### src/rtl/saida_dados_display_if.sv
// rtl/saida_dados_display_if.sv - request/ack handshake, data word and segment outputs
// master = control unit side, slave = display output block
interface saida_dados_display_if;
  logic [31:0] dado;
  logic        estagioSaidaUC;
  logic        estagioSaidaDisplay;
  logic        ocupado;
  logic        overflow;
  logic [6:0]  hex0, hex1, hex2, hex3, hex4, hex5, hex6, hex7;

  modport master (
    output dado, estagioSaidaUC,
    input  estagioSaidaDisplay, ocupado, overflow,
    input  hex0, hex1, hex2, hex3, hex4, hex5, hex6, hex7
  );

  modport slave (
    input  dado, estagioSaidaUC,
    output estagioSaidaDisplay, ocupado, overflow,
    output hex0, hex1, hex2, hex3, hex4, hex5, hex6, hex7
  );
endinterface

### src/rtl/saida_dados_display.sv
// rtl/saida_dados_display.sv - signed 32-bit word to eight seven-segment displays
// Sequential double-dabble conversion, one bit per clock, level request/ack handshake.
module saida_dados_display #(
  parameter int          SEG_ATIVO_BAIXO = 1,
  parameter int unsigned MAX_MAGNITUDE   = 9999999
) (
  input  logic                 clock,
  input  logic                 reset,
  saida_dados_display_if.slave bus
);

  localparam logic [6:0] BLANK = 7'b1111111;
  localparam logic [6:0] DASH  = 7'b0111111;

  function automatic logic [27:0] paraBcd(input int unsigned v);
    logic [27:0] r;
    int unsigned x;
    x = v;
    r = '0;
    for (int i = 0; i < 7; i++) begin
      r[4*i +: 4] = 4'(x % 10);
      x = x / 10;
    end
    return r;
  endfunction

  // Valid BCD compares correctly as a plain unsigned number.
  localparam logic [27:0] MAX_BCD =
    paraBcd((MAX_MAGNITUDE > 32'd9999999) ? 32'd9999999 : MAX_MAGNITUDE);

  function automatic logic [6:0] codifica(input logic [3:0] d);
    case (d)
      4'd0:    return 7'b1000000;
      4'd1:    return 7'b1111001;
      4'd2:    return 7'b0100100;
      4'd3:    return 7'b0110000;
      4'd4:    return 7'b0011001;
      4'd5:    return 7'b0010010;
      4'd6:    return 7'b0000010;
      4'd7:    return 7'b1111000;
      4'd8:    return 7'b0000000;
      default: return 7'b0010000;
    endcase
  endfunction

  function automatic logic [6:0] pol(input logic [6:0] s);
    return (SEG_ATIVO_BAIXO != 0) ? s : ~s;
  endfunction

  typedef enum logic [1:0] {OCIOSO, CONVERTE, ATUALIZA, ESPERA} estado_t;

  estado_t     estado;
  logic        sinal;
  logic [31:0] magnitude;
  logic [39:0] bcd;
  logic [5:0]  contador;
  logic        ack;
  logic        ocupadoReg;
  logic        overflowReg;
  logic [6:0]  hexReg [8];

  logic [39:0] bcdAjustado;
  logic [71:0] deslocado;
  logic        estouro;
  logic [6:0]  segsNovos [7];
  logic        visto;

  always_comb begin
    bcdAjustado = '0;
    for (int i = 0; i < 10; i++) begin
      bcdAjustado[4*i +: 4] = (bcd[4*i +: 4] >= 4'd5) ? bcd[4*i +: 4] + 4'd3 : bcd[4*i +: 4];
    end
  end

  assign deslocado = {bcdAjustado, magnitude} << 1;
  assign estouro   = (bcd[39:28] != 12'd0) || (bcd[27:0] > MAX_BCD);

  // Leading-zero blanking: a digit shows once any higher digit was nonzero; digit 0 always shows.
  always_comb begin
    visto = 1'b0;
    for (int i = 0; i < 7; i++) segsNovos[i] = BLANK;
    for (int i = 6; i >= 0; i--) begin
      if (bcd[4*i +: 4] != 4'd0 || i == 0) visto = 1'b1;
      segsNovos[i] = estouro ? DASH : (visto ? codifica(bcd[4*i +: 4]) : BLANK);
    end
  end

  always_ff @(posedge clock or negedge reset) begin
    if (!reset) begin
      estado      <= OCIOSO;
      sinal       <= 1'b0;
      magnitude   <= '0;
      bcd         <= '0;
      contador    <= '0;
      ack         <= 1'b0;
      ocupadoReg  <= 1'b0;
      overflowReg <= 1'b0;
      for (int i = 0; i < 8; i++) hexReg[i] <= pol(BLANK);
    end else begin
      case (estado)
        OCIOSO: begin
          if (bus.estagioSaidaUC && !ack) begin
            sinal      <= bus.dado[31];
            magnitude  <= bus.dado[31] ? (~bus.dado + 32'd1) : bus.dado;
            bcd        <= '0;
            contador   <= '0;
            ocupadoReg <= 1'b1;
            estado     <= CONVERTE;
          end
        end
        CONVERTE: begin
          {bcd, magnitude} <= deslocado;
          contador         <= contador + 6'd1;
          if (contador == 6'd31) estado <= ATUALIZA;
        end
        ATUALIZA: begin
          for (int i = 0; i < 7; i++) hexReg[i] <= pol(segsNovos[i]);
          hexReg[7]   <= pol(sinal ? DASH : BLANK);
          overflowReg <= estouro;
          ocupadoReg  <= 1'b0;
          if (bus.estagioSaidaUC) begin
            ack    <= 1'b1;
            estado <= ESPERA;
          end else begin
            estado <= OCIOSO;
          end
        end
        default: begin
          if (!bus.estagioSaidaUC) begin
            ack    <= 1'b0;
            estado <= OCIOSO;
          end
        end
      endcase
    end
  end

  assign bus.estagioSaidaDisplay = ack;
  assign bus.ocupado             = ocupadoReg;
  assign bus.overflow            = overflowReg;
  assign bus.hex0 = hexReg[0];
  assign bus.hex1 = hexReg[1];
  assign bus.hex2 = hexReg[2];
  assign bus.hex3 = hexReg[3];
  assign bus.hex4 = hexReg[4];
  assign bus.hex5 = hexReg[5];
  assign bus.hex6 = hexReg[6];
  assign bus.hex7 = hexReg[7];

endmodule
### src/flat_wrapper.sv
// flat-port wrapper written by rule: the top's interface ports become plain ports
module saida_dados_display_flat 
#(
  parameter int          SEG_ATIVO_BAIXO = 1,
  parameter int unsigned MAX_MAGNITUDE   = 9999999
)
  (clock, reset, bus_dado, bus_estagioSaidaUC, bus_estagioSaidaDisplay, bus_ocupado, bus_overflow, bus_hex0, bus_hex1, bus_hex2, bus_hex3, bus_hex4, bus_hex5, bus_hex6, bus_hex7);
  saida_dados_display_if bus_i ();
  input  logic clock;
  input  logic reset;
  input wire logic [$bits(bus_i.dado)-1:0] bus_dado;
  input wire logic [$bits(bus_i.estagioSaidaUC)-1:0] bus_estagioSaidaUC;
  output wire logic [$bits(bus_i.estagioSaidaDisplay)-1:0] bus_estagioSaidaDisplay;
  output wire logic [$bits(bus_i.ocupado)-1:0] bus_ocupado;
  output wire logic [$bits(bus_i.overflow)-1:0] bus_overflow;
  output wire logic [$bits(bus_i.hex0)-1:0] bus_hex0;
  output wire logic [$bits(bus_i.hex1)-1:0] bus_hex1;
  output wire logic [$bits(bus_i.hex2)-1:0] bus_hex2;
  output wire logic [$bits(bus_i.hex3)-1:0] bus_hex3;
  output wire logic [$bits(bus_i.hex4)-1:0] bus_hex4;
  output wire logic [$bits(bus_i.hex5)-1:0] bus_hex5;
  output wire logic [$bits(bus_i.hex6)-1:0] bus_hex6;
  output wire logic [$bits(bus_i.hex7)-1:0] bus_hex7;
  assign bus_i.dado = bus_dado;
  assign bus_i.estagioSaidaUC = bus_estagioSaidaUC;
  assign bus_estagioSaidaDisplay = bus_i.estagioSaidaDisplay;
  assign bus_ocupado = bus_i.ocupado;
  assign bus_overflow = bus_i.overflow;
  assign bus_hex0 = bus_i.hex0;
  assign bus_hex1 = bus_i.hex1;
  assign bus_hex2 = bus_i.hex2;
  assign bus_hex3 = bus_i.hex3;
  assign bus_hex4 = bus_i.hex4;
  assign bus_hex5 = bus_i.hex5;
  assign bus_hex6 = bus_i.hex6;
  assign bus_hex7 = bus_i.hex7;
  saida_dados_display #(.SEG_ATIVO_BAIXO(SEG_ATIVO_BAIXO), .MAX_MAGNITUDE(MAX_MAGNITUDE)) u_core (.clock(clock), .reset(reset), .bus(bus_i));
endmodule
### config.mk
export PLATFORM = ihp-sg13g2
export DESIGN_NAME = saida_dados_display_flat
export DESIGN_NICKNAME = d
export VERILOG_FILES = /design/src/rtl/saida_dados_display_if.sv /design/src/rtl/saida_dados_display.sv /design/src/flat_wrapper.sv
export SDC_FILE = /design/constraint.sdc
export NUM_CORES = 1
export LEC_CHECK = 0
export BUFFER_PORTS_ARGS = -buffer_cell sg13g2_buf_4
export CORE_ASPECT_RATIO = 0.9
export CORE_MARGIN = 18
export CORE_UTILIZATION = 50
export DETAILED_ROUTE_END_ITERATION = 10
export GPL_TIMING_DRIVEN = 1
export PLACE_DENSITY = 0.71
export SYNTH_ARGS = -nofsm -noshare
export SYNTH_HDL_FRONTEND = slang
export SYNTH_SLANG_ARGS = --single-unit
### constraint.sdc
create_clock -name clock -period 2.8 [get_ports clock]
set_clock_uncertainty 0.2 [all_clocks]
set_input_delay 0.42 -clock clock [delete_from_list [all_inputs] [get_ports clock]]
set_output_delay 0.42 -clock clock [all_outputs]
set_load 0.1 [all_outputs]
Word level (Yosys, flattened, before mapping)
Memories as Yosys holds them, arrays and structs flattened.
Cells that the tools add are included.
Operators by class
  add/subtract/negate cells: 12
  mux-type cells: 47
  reduce and logical (&&, ||, !) cells: 19
  bitwise operators: 2
  $lt $le $gt $ge: 11
  equal/unequal tests: 8
Operator list (count)
  $mux 7: 14
  $pmux 40 s2: 1
  $mux 32: 2
  $pmux 32 s2: 1
  $ge 4x3->1 const B: 10
  $mux 40: 1
  $add 4x2->4 const B: 9
  $mux 4: 9
  $add 32x1->32 const B: 1
  $not 32->32: 1
  $gt 28x28->1 const B: 1
  $reduce_bool 4->1: 6
  $pmux 6 s2: 1
  $reduce_bool 12->1: 1
  $mux 1: 9
  $mux 2: 4
  $add 6x1->6 const B: 1
  $eq 6x5->1 const B: 1
  $mux 6: 1
  $ne 2x1->1 const B: 3
  $pmux 2 s3: 1
  $reduce_and 2->1: 3
  $reduce_and 3->1: 2
  $ne 4x1->1 const B: 1
  other kinds (13): 15
Word-level totals
  memory bits (read-only): 784
  memories kept: 7
  input bits: 35
  word-level logic and storage cells: 122
  register bits after elaboration: 140
  output and inout bits: 59
Memories
  (no name shown): depth 16, bits a word 7, read ports 1, clocked after memory_dff 0, wr ports 0, line saida_dados_display.sv:32  | case (d)
  (no name shown): depth 16, bits a word 7, read ports 1, clocked after memory_dff 0, wr ports 0, line saida_dados_display.sv:32
  (no name shown): depth 16, bits a word 7, read ports 1, clocked after memory_dff 0, wr ports 0, line saida_dados_display.sv:32
  (no name shown): depth 16, bits a word 7, read ports 1, clocked after memory_dff 0, wr ports 0, line saida_dados_display.sv:32
  (no name shown): depth 16, bits a word 7, read ports 1, clocked after memory_dff 0, wr ports 0, line saida_dados_display.sv:32
  (no name shown): depth 16, bits a word 7, read ports 1, clocked after memory_dff 0, wr ports 0, line saida_dados_display.sv:32
  1 more memories

Logic depth before layout (Yosys ltp)
Gate-level depths: netlist (run 1).
  depth after elaboration: 9
  depth in mapped cells: 10
  gate-level depth less buffers: 6

Worst setup path after synthesis (run 1)
No wires, ideal clock.
  path type: input-to-reg
  start point: in bus_dado[0]
  end point: reg u_core.magnitude[17]
  slack: 0.987 ns
  data required time: 2.467 ns
  path buffers: 2
  cell stages on the path: 8
  arrival time: 1.480 ns
  path through: or4_1 > buf_1 > nand2b_1 > or4_1 > buf_1 > nor4_1 > or4_1 > nand4_1
Between the ends
  word-level cells in the longest chain between the ends: 5
RTL lines
  from (decl): line flat_wrapper.sv:11  | input wire logic [$bits(bus_i.dado)-1:0] bus_dado;
  $not 32->32: line saida_dados_display.sv:104  | magnitude <= bus.dado[31] ? (~bus.dado + 32'd1) : bus.dado;
  $add 32x1->32: line saida_dados_display.sv:104
  $mux 32: line saida_dados_display.sv:104
  $mux 32: line saida_dados_display.sv:102  | if (bus.estagioSaidaUC && !ack) begin
  $pmux 32 s2: line saida_dados_display.sv:100  | case (estado)
  to (signal assigned): line saida_dados_display.sv:104
  to (signal assigned): line saida_dados_display.sv:112  | {bcd, magnitude} <= deslocado;
  to (decl): line saida_dados_display.sv:54  | logic [31:0] magnitude;
Every way passes these cells. The select of a mux whose other input is x is not followed.
A chain may end at the register's enable or synchronous reset.

Worst setup path in the final report (run 1)
  start point: reg u_core.bcd[16]
  end point: reg u_core.hexReg, in the netlist u_core.bus.hex1[2]
Between the ends
  word-level cells in the longest chain between the ends: 7
RTL lines
  from (decl): line saida_dados_display.sv:55  | logic [39:0] bcd;
  from (signal assigned): line saida_dados_display.sv:112
  parallel branches: the longest is 6 deep, another holds $gt 28x28->1
  $mux 7 *: line saida_dados_display.sv:84  | segsNovos[i] = estouro ? DASH : (visto ? codifica(bcd[4*i +: 4]) : BLANK);
  to (decl): line saida_dados_display.sv:60  | logic [6:0] hexReg [8];
Mark *: on every way between the ends.

==> results.cfg, run 1 <==
[clock_tree]
cts.sinks = 134
cts_setup_buffers = 0
cts_buffers = 49
path_clk_slew_ps = 20
htree_levels = 5
cts_buffer_depth = 3
clk_latency_ps = 370
cts_tree = built
cts_hold_buf = 0
cts.repair.resized = 0
root_buffer = buf_8

[outcome]
violations = max-fanout violations
outcome = complete, but fails checks

[finish]
final_cells = 1146
nets = 1177
area_growth_pct = 19.83
diodes = 0
n_fill_cell = 1523
layout-drive-gt1-share_pct = 12.30

[worst_hold_path]
hp-class = input port to register
hold_end = u_core.magnitude[0]$_DFFE_PN0P_
hp-start = bus_dado[0]
whs_path_depth = 3

[worst_setup_path]
cp.required_ps = 2840
r2r-end = u_core.bus.hex1[2]$_DFFE_PN1P_
end_kind = register
r2r_start = u_core.bcd[16]$_DFFE_PN0P_
arrival_ps = 2090
startpoint_type = register
crit_fanout = 8
rrSetupSlack_ps = 750
reg2reg_depth = 8
crit_type = register to register

[timing]
maxSlewHeadroom_pct = 80.29
worst_slew_pin_slew_ps = 494.1
setup_viol = 0
drv_fanout = 1
max_freq_mhz = 487.7
period_minus_slack_ps = 2050
rsz0062_at_grt = false
finalMaxSlewViolations = 0
setup-tns-final_ps = 0
finalCritPeriodShare_pct = 73.23
hold_viol_final = 0

[placement]
io_buffers = 87
placedCellCount = 1091
dp_hpwl_um = 20380
place_congestion = 0.5133

[synth]
syn_inst = 992
postSynthAreaPerCell_um2 = 14.34
yosysTopAreaCell = dfrbpq_1
ys_ff_latch = 134
ys_seq_area_share_pct = 46.17
synth.top_cell.area_share_pct = 46.17
yosys-top-cells-area = dfrbpq_1 46%, o21ai_1 9.4%, nand2_1 5.9%
netlist_area_um2 = 14220
synth_cell_types = 30
yosysWarnings = 1
yosysMostFrequentCell = o21ai_1
synth_ff_type = dfrbpq_1
synth_commonest_cells = 147 x o21ai_1, 134 x dfrbpq_1, 115 x nand2_1, 93 x inv_1, 88 x buf_1

[floorplanning]
coreArea_um2 = 28120
dieHeight_um = 196.0
dieArea_um2 = 41900
ioPinCount = 94
start_util_pct = 50.57
dieWidth_um = 213.8
tap_cells = 0
rows = 42

[power]
pwr-share-comb_pct = 31.9
p_int_w = 0.006096
ir_worst_vdd_v = 0.008932
design_power_total_w = 0.008960
power.share.clock_pct = 26.6
p_sw_share_pct = 31.96
power.density_nw_per_um2 = 525.8
leakage_nw = 798.1
power_frac_seq_pct = 41.5
switchingPower_w = 0.002863

[route]
viasPerCell = 6.137
drt_iter0_drc = 396
wl_per_cell_um = 23.42
routed_wl_um = 26840
antenna_left = 0
firstDrtPassIters = 4
drcViolationCount = 0
dr_total_vias = 7033

[global_route]
grt_pass1_vias = 7137
grt_max_degree = 17
grt.total_usage_pct = 8.645
gr-total-overflow = 0
grt_first_pass_wirelength_um = 43600
antenna_found_initial = 0

[run]
maxCapViolCount = 0
-- cell usage in the layout (no fill, tap or decap), types with 13 or more instances in the layout --
cell type / count
a21oi_1: 44
a22oi_1: 57
buf_1: 107
buf_16: 16
buf_4: 87
buf_8: 33
dfrbpq_1: 134
inv_1: 99
nand2_1: 115
nand2b_1: 22
nand3_1: 27
nand4_1: 13
nor2_1: 51
nor2b_1: 17
nor3_1: 32
nor4_1: 19
o21ai_1: 147
or2_1: 20
xnor2_1: 13
xor2_1: 25
-- area by class of cell --
| class | instances | area [um^2] | share of cell area, % |
|---|---|---|---|
| clock buffers | 49 | 1504 | 8.827 |
| clock inverters | 6 | 32.66 | 0.1917 |
| inverters | 93 | 506.2 | 2.971 |
| multi-input cells | 661 | 6323 | 37.11 |
| flip-flops and latches | 134 | 6565 | 38.52 |
| tie cells | 6 | 43.55 | 0.2555 |
| repair buffers | 197 | 2067 | 12.13 |
-- stage by stage --
step	cell area (um^2)	setup slack (ps)	util [%]	hold WS, ps
detailed placement	15500	756.2	55.14	75.94
finish	17040	749.6	60.60	57.66
floorplan	14260	987.0	-	62.27
CTS	17040	736.5	60.60	36.16
global route	17040	567.2	60.60	31.60
global placement	15500	803.7	55.14	72.17
-- worst max-delay path, cell delays in order (launching register included) --
cell and delay (ps):
dfrbpq_1 260, nor2b_1 200, nand4_1 150, or3_1 190
a21o_1 120, a21oi_1 320, buf_2 220, buf_1 180
o21ai_1 90
-- sequential cells by signal, summed over array words and instances, names as in the netlist --
register                        flops
u_core.bus.hex6                     7
u_core.estado                       2
u_core.magnitude                   32
u_core.bus.hex4                     7
u_core.bcd                         40
u_core.bus.hex2                     7
u_core.bus.ocupado                  1
u_core.bus.hex1                     7
u_core.contador                     6
u_core.bus.hex3                     7
u_core.sinal                        1
u_core.bus.hex7                     1
u_core.bus.overflow                 1
u_core.bus.estagioSaidaDisplay      1
u_core.bus.hex5                     7
u_core.bus.hex0                     7
-- how the worst max path moves through the flow --
stage | from | depth (start not counted) | end | slack (ps)
floorplan | bus_dado[0] | 8 | u_core.magnitude[17]$_DFFE_PN0P_ | 990
global placement | u_core.bcd[16]$_DFFE_PN0P_ | 8 | u_core.bus.hex1[3]$_DFFE_PN1P_ | 800
detailed placement | u_core.bcd[16]$_DFFE_PN0P_ | 8 | u_core.bus.hex1[4]$_DFFE_PN1P_ | 760
CTS | u_core.bcd[16]$_DFFE_PN0P_ | 8 | u_core.bus.hex1[2]$_DFFE_PN1P_ | 740
global route | u_core.bcd[25]$_DFFE_PN0P_ | 9 | u_core.bus.hex1[5]$_DFFE_PN1P_ | 570
finish | u_core.bcd[16]$_DFFE_PN0P_ | 8 | u_core.bus.hex1[2]$_DFFE_PN1P_ | 750
-- metal layers --
metal / routed length, um / vias up / track usage [%]
Metal1: - / 3753 / -
Metal3: 12100 / 124 / 14.23
Metal5: 20 / - / 0
Metal2: 14200 / 3154 / 20.99
Metal4: 521 / 2 / 0
-- power by group through the flow --
stage	Sequential [W]	Clock, W	Combinational (W)
3_5_place_dp	0.00373	0	0.00284
6_report	0.00372	0.00238	0.00286
3_3_place_gp	0.00372	0	0.00281
2_1_floorplan	0.00363	0	0.00222
5_1_grt	0.00376	0.00250	0.00315
4_1_cts	0.00371	0.00240	0.00286
-- logic make-up after synthesis --
group / after synthesis / synth area share (%)
buffers and inverters: 196 / 9.328
DFF: 134 / 46.17
other: 1 / 0.05104
xor gates and xnor gates: 38 / 3.879
AOI/OAI and AO/OA: 267 / 18.35
muxes: 5 / 0.6380
and+or+nand+nor: 351 / 21.59
No activity file was read; power rests on OpenSTA's default activity.
==> inputs of run 2 (changes only) <==
Clock period 2.8 ns to 1.9 ns, I/O delays scaled along.
==> results.cfg, run 2 (synthesis gave the netlist of run 1 again) <==
[finish]
layout-drive-gt1-share_pct = 12.77
diodes = 0
largest-register = u_core.bcd
n_fill_cell = 1459
area_growth_pct = 24.41
final_common_cell = o21ai_1
largest_reg_flops = 40
stdcell_area_um2 = 17690
reg.largest.list = u_core.bcd x40, u_core.magnitude x32
final_cell_mix = 147 x o21ai_1, 134 x dfrbpq_1, 115 x nand2_1
nets = 1221

[worst_setup_path]
critPathBufInv = 2
crit_fanout = 6
arrival_ps = 1870
cp.required_ps = 1940
end_kind = register
reg2reg_depth = 8
crit_type = input port to register
path_depth = 8
slowest_delay_ps = 370
slowest_stage = dlygate4sd3_1
cp_common_cell = or4_1
cp_top_family = simple AND/OR/NAND/NOR gates
startpoint_type = input port
path_cells = dlygate4sd3_1 > buf_4 > or4_1 > nand2b_1 > or4_1 > nor4_1 > or4_1 > nand4_1

[clock_tree]
htree_levels = 5
cts_setup_buffers = 0
root_buffer = buf_8
cts_buffers = 49
clk_latency_ps = 370
cts_buffer_depth = 3
path_clk_slew_ps = 20
cts.sinks = 134
cts_tree = built

[global_route]
grt.total_usage_pct = 8.818
antenna_found_initial = 0
gr-total-overflow = 0
grt_pass1_vias = 7312
grt_first_pass_wirelength_um = 44680
grt_max_degree = 17

[timing]
hold_viol_final = 0
finalCritPeriodShare_pct = 96.47
period_minus_slack_ps = 1833
finalMaxSlewViolations = 0
maxSlewHeadroom_pct = 88.06
setup_viol = 0
worst_slew_pin_slew_ps = 299.5
max_freq_mhz = 545.6
whs_ps = 19.63
setup-tns-final_ps = 0
drv_fanout = 1

[route]
drt_iter0_drc = 474
viasPerCell = 6.069
dr_total_vias = 7222
firstDrtPassIters = 5
route.metal3.wl_um = 12410
wl_metal2_um = 14680
drcViolationCount = 0
routed_wl_um = 27880
wl_per_cell_um = 23.43
wl_metal4_um = 794
antenna_left = 0

[worst_hold_path]
whs_path_depth = 4
hp-class = input port to register

[outcome]
outcome = complete, but fails checks
violations = max-fanout violations

[floorplanning]
tap_cells = 0
coreArea_um2 = 28120
dieArea_um2 = 41900
rows = 42
ioPinCount = 94
start_util_pct = 50.57
dieHeight_um = 196.0
dieWidth_um = 213.8

[power]
power.density_nw_per_um2 = 750.2
ir_worst_vdd_v = 0.02593
leakage_nw = 772.6

[run]
maxCapViolCount = 0

[placement]
io_buffers = 87
dp_hpwl_um = 20360
placed_area_um2 = 15680
place_congestion = 0.5149
==> run 2: cell types whose count changed in the layout (fill, tap and decap cells not counted), sizes merged <==
cell / previous run / this run
buf: 246 / 261
dlygate4sd3: 0 / 29
==> run 2: final timing paths <==
path | slack (ps) | from | to
worst min register to register | 80 | u_core.bus.hex1[2]$_DFFE_PN1P_ | u_core.bus.hex1[2]$_DFFE_PN1P_
worst max-delay path | 70 | bus_dado[0] | u_core.magnitude[17]$_DFFE_PN0P_
worst max register to register | 140 | u_core.bcd[20]$_DFFE_PN0P_ | u_core.bus.hex5[4]$_DFFE_PN1P_
max in group asynchronous | 1020 | reset | u_core.bcd[14]$_DFFE_PN0P_
min in group asynchronous | 90 | reset | u_core.magnitude[21]$_DFFE_PN0P_
worst min-delay path | 20 | bus_dado[8] | u_core.magnitude[8]$_DFFE_PN0P_
==> run 2: layout make-up <==
class / instances / area, um^2 / share of cell area (%)
flip-flops and latches: 134 / 6565 / 37.10
multi-input cells: 661 / 6329 / 35.77
repair buffers: 241 / 2713 / 15.33
clock buffers: 49 / 1504 / 8.502
inverters: 93 / 506.2 / 2.861
tie cells: 6 / 43.55 / 0.2461
clock inverters: 6 / 32.66 / 0.1846
==> run 2: what timing repair did <==
item,CTS,global route
hold buffers,29,0
resized for setup,0,1
setup endpoints to repair,0,1
endpoints found under the hold margin,31,0
==> run 2: per-stage QoR <==
stage,setup slack [ps],instances,power [W],util [%]
floorplan,222.0,997,0.008631,-
global placement,140.1,1104,0.009634,55.70
detailed placement,132.1,1106,0.009704,55.75
CTS,112.3,1190,0.01329,62.90
global route,-22.30,1190,0.01391,62.92
finish,67.01,1190,0.01327,62.92
==> run 2: worst reg2reg max path, delay by kind of cell (launching register included) <==
kind / cells / stage delay, ps
buffers and inverters: 2 / 290
AOI/OAI and AO/OA: 3 / 340
DFF: 1 / 260
and+or+nand+nor: 3 / 530
==> run 2: report_power, final <==
| part | switching (W) | total (W) | internal (W) |
|---|---|---|---|
| clock | 0.00101 | 0.00351 | 0.00250 |
| sequential | 0.000453 | 0.00551 | 0.00505 |
| combinational | 0.00277 | 0.00425 | 0.00149 |
==> run 2: routing by layer <==
metal   vias up  global-route usage (%)  share of wire [%]
Metal1     3840                       -                  -
Metal2     3247                   21.47                 53
Metal3      135                   14.35                 45
Metal4        0                  0.1354                2.8
Metal5        -                       0                  0
==> inputs of run 3 (changes only) <==
Settings changed: CTS_BUF_LIST set to sg13g2_buf_2, REMOVE_ABC_BUFFERS set to 1.
==> results.cfg, run 3 (synthesis gave the netlist of run 1 again) <==
[outcome]
outcome = complete, but fails checks
violations = max-fanout violations

[finish]
final_cell_mix = 147 x o21ai_1, 134 x dfrbpq_1, 119 x buf_1
largest-register = u_core.bcd
final_cells = 1207
diodes = 0
stdcell_area_um2 = 16790
final_common_cell = o21ai_1
largest_reg_flops = 40
layout-drive-gt1-share_pct = 12.84
nets = 1238
reg.largest.list = u_core.bcd x40, u_core.magnitude x32
area_growth_pct = 18.04

[route]
wl_metal4_um = 828
routed_wl_um = 27580
drcViolationCount = 0
wl_metal2_um = 14210
drt_iter0_drc = 464
antenna_left = 0
dr_total_vias = 7354
viasPerCell = 6.093
firstDrtPassIters = 4
route.metal3.wl_um = 12520
wl_per_cell_um = 22.85

[worst_setup_path]
reg2reg_depth = 8
r2r_start = u_core.bcd[10]$_DFFE_PN0P_
crit_type = register to register
rrSetupSlack_ps = 120
r2r-end = u_core.bus.hex6[4]$_DFFE_PN1P_
crit_fanout = 8
cp.required_ps = 1990
end_kind = register
arrival_ps = 1880
startpoint_type = register

[worst_hold_path]
whs_path_depth = 2
hp-start = u_core.bus.hex2[3]$_DFFE_PN1P_
hold_end = u_core.bus.hex2[3]$_DFFE_PN1P_
hp-class = register to register

[timing]
maxSlewHeadroom_pct = 82.45
drv_fanout = 1
finalCritPeriodShare_pct = 93.84
setup_viol = 0
max_freq_mhz = 560.9
rsz0062_at_grt = false
period_minus_slack_ps = 1783
worst_slack_ps = 117.1
finalMaxSlewViolations = 0
worst_slew_pin_slew_ps = 440.1
hold_viol_final = 0

[global_route]
grt_pass1_vias = 7465
antenna_found_initial = 0
grt.total_usage_pct = 8.779
grt_max_degree = 17
gr-total-overflow = 0
grt_first_pass_wirelength_um = 44520

[power]
leakage_nw = 792.3
power.density_nw_per_um2 = 654.4
ir_worst_vdd_v = 0.01791

[floorplanning]
ioPinCount = 94
dieWidth_um = 213.8
start_util_pct = 50.57
coreArea_um2 = 28120
dieHeight_um = 196.0
tap_cells = 0
rows = 42
dieArea_um2 = 41900

[placement]
dp_hpwl_um = 20350
io_buffers = 87
place_congestion = 0.5245
post-place-ws_ps = 130.5
placedCellCount = 1115
placed_area_um2 = 15710

[clock_tree]
cts.sinks = 134
root_buffer = buf_2
path_clk_slew_ps = 60
cts_buffer_depth = 3
clk_latency_ps = 450
htree_levels = 5
cts_buffers = 49
cts_tree = built

[run]
maxCapViolCount = 0
==> run 3: cell count changes in the layout (fill, tap and decap cells not counted), sizes merged <==
| cell | change |
|---|---|
| dlygate4sd3 | +7 |
| buf | +10 |
==> run 3: per-stage QoR <==
step	util, %	hold WS, ps	TNS (ps)	power, W
after floorplan	-	62.29	-37550	0.008396
after global placement	55.87	72.22	0	0.009662
after detailed placement	55.87	76.45	0	0.009730
after CTS	59.59	2.580	0	0.01098
after global routing	59.70	96.71	0	0.01162
final	59.70	85.98	0	0.01099
==> run 3: where the power goes <==
part / internal, W / total [W] / switching (W)
Sequential: 0.00502 / 0.00544 / 0.000423
Combinational: 0.00152 / 0.00431 / 0.00279
Clock: 0.000516 / 0.00123 / 0.000718
==> run 3: worst max-delay path by stage <==
stage	startpoint	end	slack (ps)	depth (start not counted)
after floorplan	u_core.bus.estagioSaidaDisplay$_DFFE_PN0P_	u_core.bcd[25]$_DFFE_PN0P_	-460	6
after global placement	bus_dado[0]	u_core.magnitude[22]$_DFFE_PN0P_	160	7
after detailed placement	u_core.bcd[10]$_DFFE_PN0P_	u_core.bus.hex4[0]$_DFFE_PN1P_	130	8
after CTS	u_core.bcd[10]$_DFFE_PN0P_	u_core.bus.hex1[3]$_DFFE_PN1P_	110	8
after global routing	u_core.bcd[25]$_DFFE_PN0P_	u_core.bus.hex0[1]$_DFFE_PN1P_	10	8
final	u_core.bcd[10]$_DFFE_PN0P_	u_core.bus.hex6[4]$_DFFE_PN1P_	120	8
==> run 3: routing by layer <==
layer	vias to the layer above	global-route usage (%)	part of all wire, %
Metal4	3	0.02083	3.0
Metal5	-	0	0.073
Metal1	3863	-	-
Metal3	166	14.64	45
Metal2	3322	21.05	52
==> run 3: final cells by class <==
type,count,area (um^2)
clock buffer,49,444.5
clock inverter,6,32.66
fill,1549,11330
inverter,93,506.2
multi-input combinational,661,6325
sequential,134,6565
tie,6,43.55
timing repair buffer,258,2870
==> run 3: repair_timing <==
action / CTS / global route
setup endpoints to repair: 0 / 20
hold buffers: 35 / 1
hold endpoints to repair: 38 / 2
resized for setup: 0 / 3
setup buffers: 0 / 1
==> run 3: critical path: stages, from the launching register on <==
cell and delay [ps]:
dfrbpq_1 250, or2_2 200, a221oi_1 200, or3_1 150, a21o_1 120, a21oi_1 100, buf_2 170, buf_1 150
o21ai_1 110
